**config.mk**
```make
export PLATFORM = ihp-sg13g2
export DESIGN_NAME = updown_counter_p
export DESIGN_NICKNAME = d
export VERILOG_FILES = /design/src/rtl/updown_counter_p.sv
export SDC_FILE = /design/constraint.sdc
export NUM_CORES = 1
export LEC_CHECK = 0
export ABC_AREA = 1
export BUFFER_PORTS_ARGS = -buffer_cell sg13g2_buf_2
export CAP_MARGIN = 15
export CORE_MARGIN = 24
export CORE_UTILIZATION = 40
export CTS_CLUSTER_SIZE = 5
export DETAILED_ROUTE_END_ITERATION = 16
export HOLD_SLACK_MARGIN = 0.03
export PLACE_DENSITY_LB_ADDON = 0.15
export SYNTH_ARGS = -nofsm -noshare
export SYNTH_HDL_FRONTEND = slang
export SYNTH_SLANG_ARGS = --single-unit
```
**constraint.sdc**
```tcl
create_clock -name clk -period 1.2 [get_ports clk]
set_clock_uncertainty 0.15 [all_clocks]
set_input_delay 0.12 -clock clk [delete_from_list [all_inputs] [get_ports clk]]
set_output_delay 0.12 -clock clk [all_outputs]
set_load 0.01 [all_outputs]
```
**src/rtl/updown_counter_p.sv**
```systemverilog
// Up/down counter with runtime limit, wrap or saturate boundary handling,
// registered terminal-count pulse, sticky overflow flag and gated output.
module updown_counter_p #(
  parameter int unsigned           WIDTH     = 8,
  parameter logic [WIDTH-1:0]      RST_LIMIT = '1
) (
  input  logic             clk,
  input  logic             rst_n,
  input  logic             en,
  input  logic             dir,
  input  logic             mode_sat,
  input  logic             load_en,
  input  logic [WIDTH-1:0] load_val,
  input  logic             limit_we,
  input  logic [WIDTH-1:0] limit_val,
  input  logic             clr_flag,
  input  logic             oe,
  output logic [WIDTH-1:0] output_val,
  output logic             tc,
  output logic             ovf
);

  logic [WIDTH-1:0] count_q, count_d;
  logic [WIDTH-1:0] limit_q, limit_d;
  logic             tc_q, tc_d;
  logic             ovf_q, ovf_d;
  logic             boundary;

  always_comb begin
    // NOTE: every signal gets a default first so no path leaves it unassigned and no latch is inferred.
    count_d  = count_q;
    boundary = 1'b0;
    if (load_en) begin
      count_d = load_val;
    end else if (en) begin
      if (dir) begin
        if (count_q < limit_q) begin
          count_d = count_q + WIDTH'(1);
        end else begin
          // At or above the limit (above only after an over-limit load).
          boundary = 1'b1;
          count_d  = mode_sat ? limit_q : '0;
        end
      end else begin
        if (count_q == '0) begin
          boundary = 1'b1;
          count_d  = mode_sat ? '0 : limit_q;
        end else if (count_q > limit_q) begin
          // Pull an over-limit value back into range without flagging an event.
          count_d = limit_q;
        end else begin
          count_d = count_q - WIDTH'(1);
        end
      end
    end

    // The step above already used the old limit_q, so a same-cycle write only takes effect next cycle.
    limit_d = limit_we ? limit_val : limit_q;
    tc_d    = boundary;
    ovf_d   = boundary | (ovf_q & ~clr_flag);
  end

  always_ff @(posedge clk or negedge rst_n) begin
    if (!rst_n) begin
      count_q <= '0;
      limit_q <= RST_LIMIT;
      tc_q    <= 1'b0;
      ovf_q   <= 1'b0;
    end else begin
      // NOTE: non-blocking assignments so every register samples pre-edge values, matching flop behaviour.
      count_q <= count_d;
      limit_q <= limit_d;
      tc_q    <= tc_d;
      ovf_q   <= ovf_d;
    end
  end

  assign output_val = oe ? count_q : '0;
  assign tc         = tc_q;
  assign ovf        = ovf_q;

endmodule

```
* Yosys cells after proc, flatten, opt, wreduce, memory -nomap -nowiden *
Index checks and enable logic that the tools add are counted.

word-level totals
  bits of input ports = 25
  output and inout port bits = 10
  register bits = 18

operators by class
  bitwise gates (word level) = 3
  muxes and demuxes = 14
  reduce and logical (&&, ||, !) cells = 2
  add/sub/neg operators = 2
  order comparisons = 2

operators by type and width
  operator                                          number
  2-to-1 mux 8 bit                                  9
  adder 8 x 1 -> 8 bit, second input constant       1
  greater-than comparator 8 bit                     1
  zero test 8 bit                                   1
  < comparator 8 bit                                1
  subtractor 8 x 1 -> 8 bit, second input constant  1
  2-to-1 mux 1 bit                                  5
  nonzero test 2 bit                                1
  AND 1 bit                                         1
  NOT 1 bit                                         1
  bitwise OR 1 bit                                  1

* Longest topological paths before layout *
  depth after elaboration = 6
  gate-level depth with buffers = 15
  gate-level depth less buffers = 15

* Least setup slack after synthesis *
No wires, ideal clock.

  path type = reg2reg
  start = reg count_q[2]
  end = reg count_q[0]
  setup time = 117 ps
  data required time = 933 ps
  setup slack = -148 ps
  data arrival time = 1080 ps
  buffers on the path = 1
  stages on the path, launching flop included = 15
  path through = dfrbpq_1 buf_16 nor3_2 nand2_2 nor2_2 nand2_2 nor2_2 nand3_1 nand2_2 nand2_2 nand2_2 nand2_2 nand2_2 nand2_2 nand2_2

between the ends
  cells in the longest elaborated chain, start to end = 6

RTL lines
  item                           line  source
  from (decl)                    23    logic [WIDTH-1:0] count_q, count_d;
  from (signal assigned)         71    count_q <= count_d;
  greater-than comparator 8 bit  48    end else if (count_q > limit_q) begin
  2-to-1 mux 8 bit               48
  2-to-1 mux 8 bit               45    if (count_q == '0) begin
  2-to-1 mux 8 bit (*)           36    if (dir) begin
  2-to-1 mux 8 bit (*)           35    end else if (en) begin
  2-to-1 mux 8 bit (*)           33    if (load_en) begin

Every way passes the cells marked *; elsewhere a longest branch is shown, timed or not. The select of a mux whose other input is x is not followed.
A chain may end at the register's enable or synchronous reset.

* Final worst setup path *
Ends and elaborated chain as after synthesis.

==> results.toml <==
[run_status]
outcome = "complete, but fails checks"
violations = "negative setup slack"

[final_layout]
n_fill_cell = 410
area_growth_pct = 42.74
drive_above_1_share_pct = 23.43
fin_nets = 375
mostFrequentLayoutCell = "buf_1"
n_antenna_cell = 0
layout.cells.non_filler = 350
mostFrequentLayoutCells = "buf_1 (63), nand2_1 (46), buf_2 (38), inv_1 (31), nor2_1 (23)"

[global_routing]
first_global_vias = 1855
track_usage_pct = 5.629
overflow = 0
grt_max_degree = 9
grt_first_pass_wirelength_um = 11220
antenna_found_initial = 0

[run]
cap_violations = 0

[routing]
drtIter0Drc = 61
drcViolationCount = 0
wl_metal4_um = 105
post_drt_wl_per_cell_um = 19.05
drt-metal2-wl_um = 3455
wl_metal3_um = 3105
avgViaCountPerCell = 5.100
top_layer_used = "Metal4"
ant_nets = 0
totalWireLength_um = 6666
vias = 1785
dr.pass1.iters = 4

[setup_path]
critPathLaunchType = "register"
worst_path_max_delay_cell = "dfrbpq_2"
cp_data_arrival_time_ns = 1.35
cp.depth = 14
startpoint = "count_q[2]"
worstPathMaxFanout = 7
cp.required_ns = 1.12
criticalPathCategory = "reg2reg"
cp_num_buf_inv = 1
endpoint_kind = "register"
cpMostUsedCell = "nand2_2"
crit_family = "simple AND/OR/NAND/NOR gates"
cp_cell_sequence = "buf_2 > nor3_2 > nand2_2 > nor2_2 > nand2_2 > nor2_2 > nand3_1 > nand2_2 > nand2_2 > nand2_2 > nand2_2 > nand2_2 > nand2_2 > nand2_2"
r2r_cells = 14
max_stage_delay_ns = 0.20
worstReg2RegStart = "count_q[2]"

[placement]
place.port_buffers = 34
hpwl_um = 5260
routabilityCongestion = 0.4926
post-place-cells = 315

[sta]
drv_fanout = 0
setup_viol = 10
finalMaxSlewViolations = 0
worst_pin_slew_ns = 0.2266
post-route-period-util_pct = 118.6
period_needed_ns = 1.424
setup_ws_ns = -0.2238
hold_slack_ns = 0.05089
fmax_ghz = 0.7024
rsz0062_at_grt = "yes"
hold_violations = 0
maxSlewHeadroom_pct = 90.96

[die]
initial_utilization_pct = 41.44
rows = 21
taps = 0
die_x_um = 130.2
fp.coreArea_mm2 = 0.006516
ios = 35
die_h_um = 130.2
dieArea_mm2 = 0.01694

[clock_network]
htreeDepth = 2
cts_buffers = 5
cts.sinks = 18
clk_pin_slew_worst_paths_ns = 0.04
clockRootBuffer = "buf_4"
cts_buffer_depth = 2
cts_tree = "built"
clock_latency_ns = 0.19

[synth]
synth-seq-cells = 18
syn-num-nets = 252
synth.avg_cell_area_um2 = 11.89
synth.cell_area_mm2 = 0.002700
synthCells = 227
yosysWarningCount = 1
ys_seq_area_share_pct = 32.67
ys_types = 25

[pwr]
total_power_uw = 1888
cellLeakagePower_uw = 0.1816
irDropWorstVdd_uv = 7798
power_density_mw_per_mm2 = 489.8

[min_path]
hp-class = "in2reg"
holdPathStages = 5
holdCritStartpoint = "en"
[stage by stage]
step / setup TNS (ns) / cell area (um2) / setup slack [ns] / util [%]
3_3_place_gp: -1.743 / 3340 / -0.2077 / 51.27
3_5_place_dp: -1.866 / 3340 / -0.2220 / 51.27
4_1_cts: -1.587 / 3843 / -0.1983 / 58.98
2_1_floorplan: -0.7950 / 2705 / -0.1337 / -
6_report: -1.746 / 3854 / -0.2238 / 59.15
5_1_grt: -2.897 / 3854 / -0.3280 / 59.15
[synth_stat cells]
library cell	number	share of area [%]
a21oi_1	22	7.4
a22oi_1	11	4.4
and2_1	1	0.34
buf_1	1	0.27
buf_16	1	1.7
buf_4	1	0.54
buf_8	2	1.7
dfrbpq_1	18	33
inv_1	30	6.0
inv_2	1	0.27
inv_4	1	0.40
nand2_1	51	14
nand2_2	13	5.2
nand2b_1	6	2.0
nand3_1	14	4.7
nand3b_1	1	0.47
nand4_1	1	0.40
nor2_1	26	7.0
nor2_2	3	1.2
nor2b_1	2	0.67
nor3_1	2	0.67
nor3_2	2	1.2
o21ai_1	11	3.7
xnor2_1	4	2.2
xor2_1	2	1.1
[cell families after synthesis]
group | share of synthesized area, %
flops | 32.67
buf+inv | 10.96
xor+xnor | 3.226
compound gates | 15.51
simple gates | 37.64
[layout make-up]
type                    count  area [um2]  share of cell area [%]
clock buffers               5       72.58                   1.883
flip-flops and latches     18       892.7                   23.16
inverters                  32       183.3                   4.755
clock inverters             2       10.89                  0.2825
repair buffers            121        1127                   29.24
multi-input cells         172        1568                   40.68
[power by group]
part           switching [uW]  internal [uW]  total, uW
Combinational             361            306        666
Sequential               39.2            883        922
Clock                     141            158        299
Total                     541           1350       1890
[tightest hold or removal path, cell delays in order]
cell	delay, ns
buf_2	0.07
nor2_2	0.05
a21oi_1	0.04
nand2_2	0.04
nand2_2	0.03
[flip-flops by register name (all words and copies together), names as in the netlist]
signal and cells:
limit_q 8, tc 1, ovf 1, count_q 8
[per-layer routing]
| metal | vias up | GRT usage (%) |
|---|---|---|
| Metal1 | 990 | - |
| Metal2 | 771 | 13.44 |
| Metal3 | 24 | 9.506 |
| Metal4 | 0 | 0 |
| Metal5 | - | 0 |
[path summary, 6_finish.rpt]
kind | to | slack, ns
max | count_q[0] | -0.22
max in group asynchronous | limit_q[1] | 0.25
min in group asynchronous | ovf | 0.37
min | count_q[0] | 0.05
max reg2reg | count_q[0] | -0.22
min reg2reg | ovf | 0.16
[repair_timing]
action                                  4_1_cts  5_1_grt
setup buffers                                 9        1
pin swaps                                     6        3
gates resized for setup                      16        1
endpoints found under the setup margin       10       10
endpoints found under the hold margin        21        0
hold buffers                                 19        0
Power figures use the tool's default switching activity.
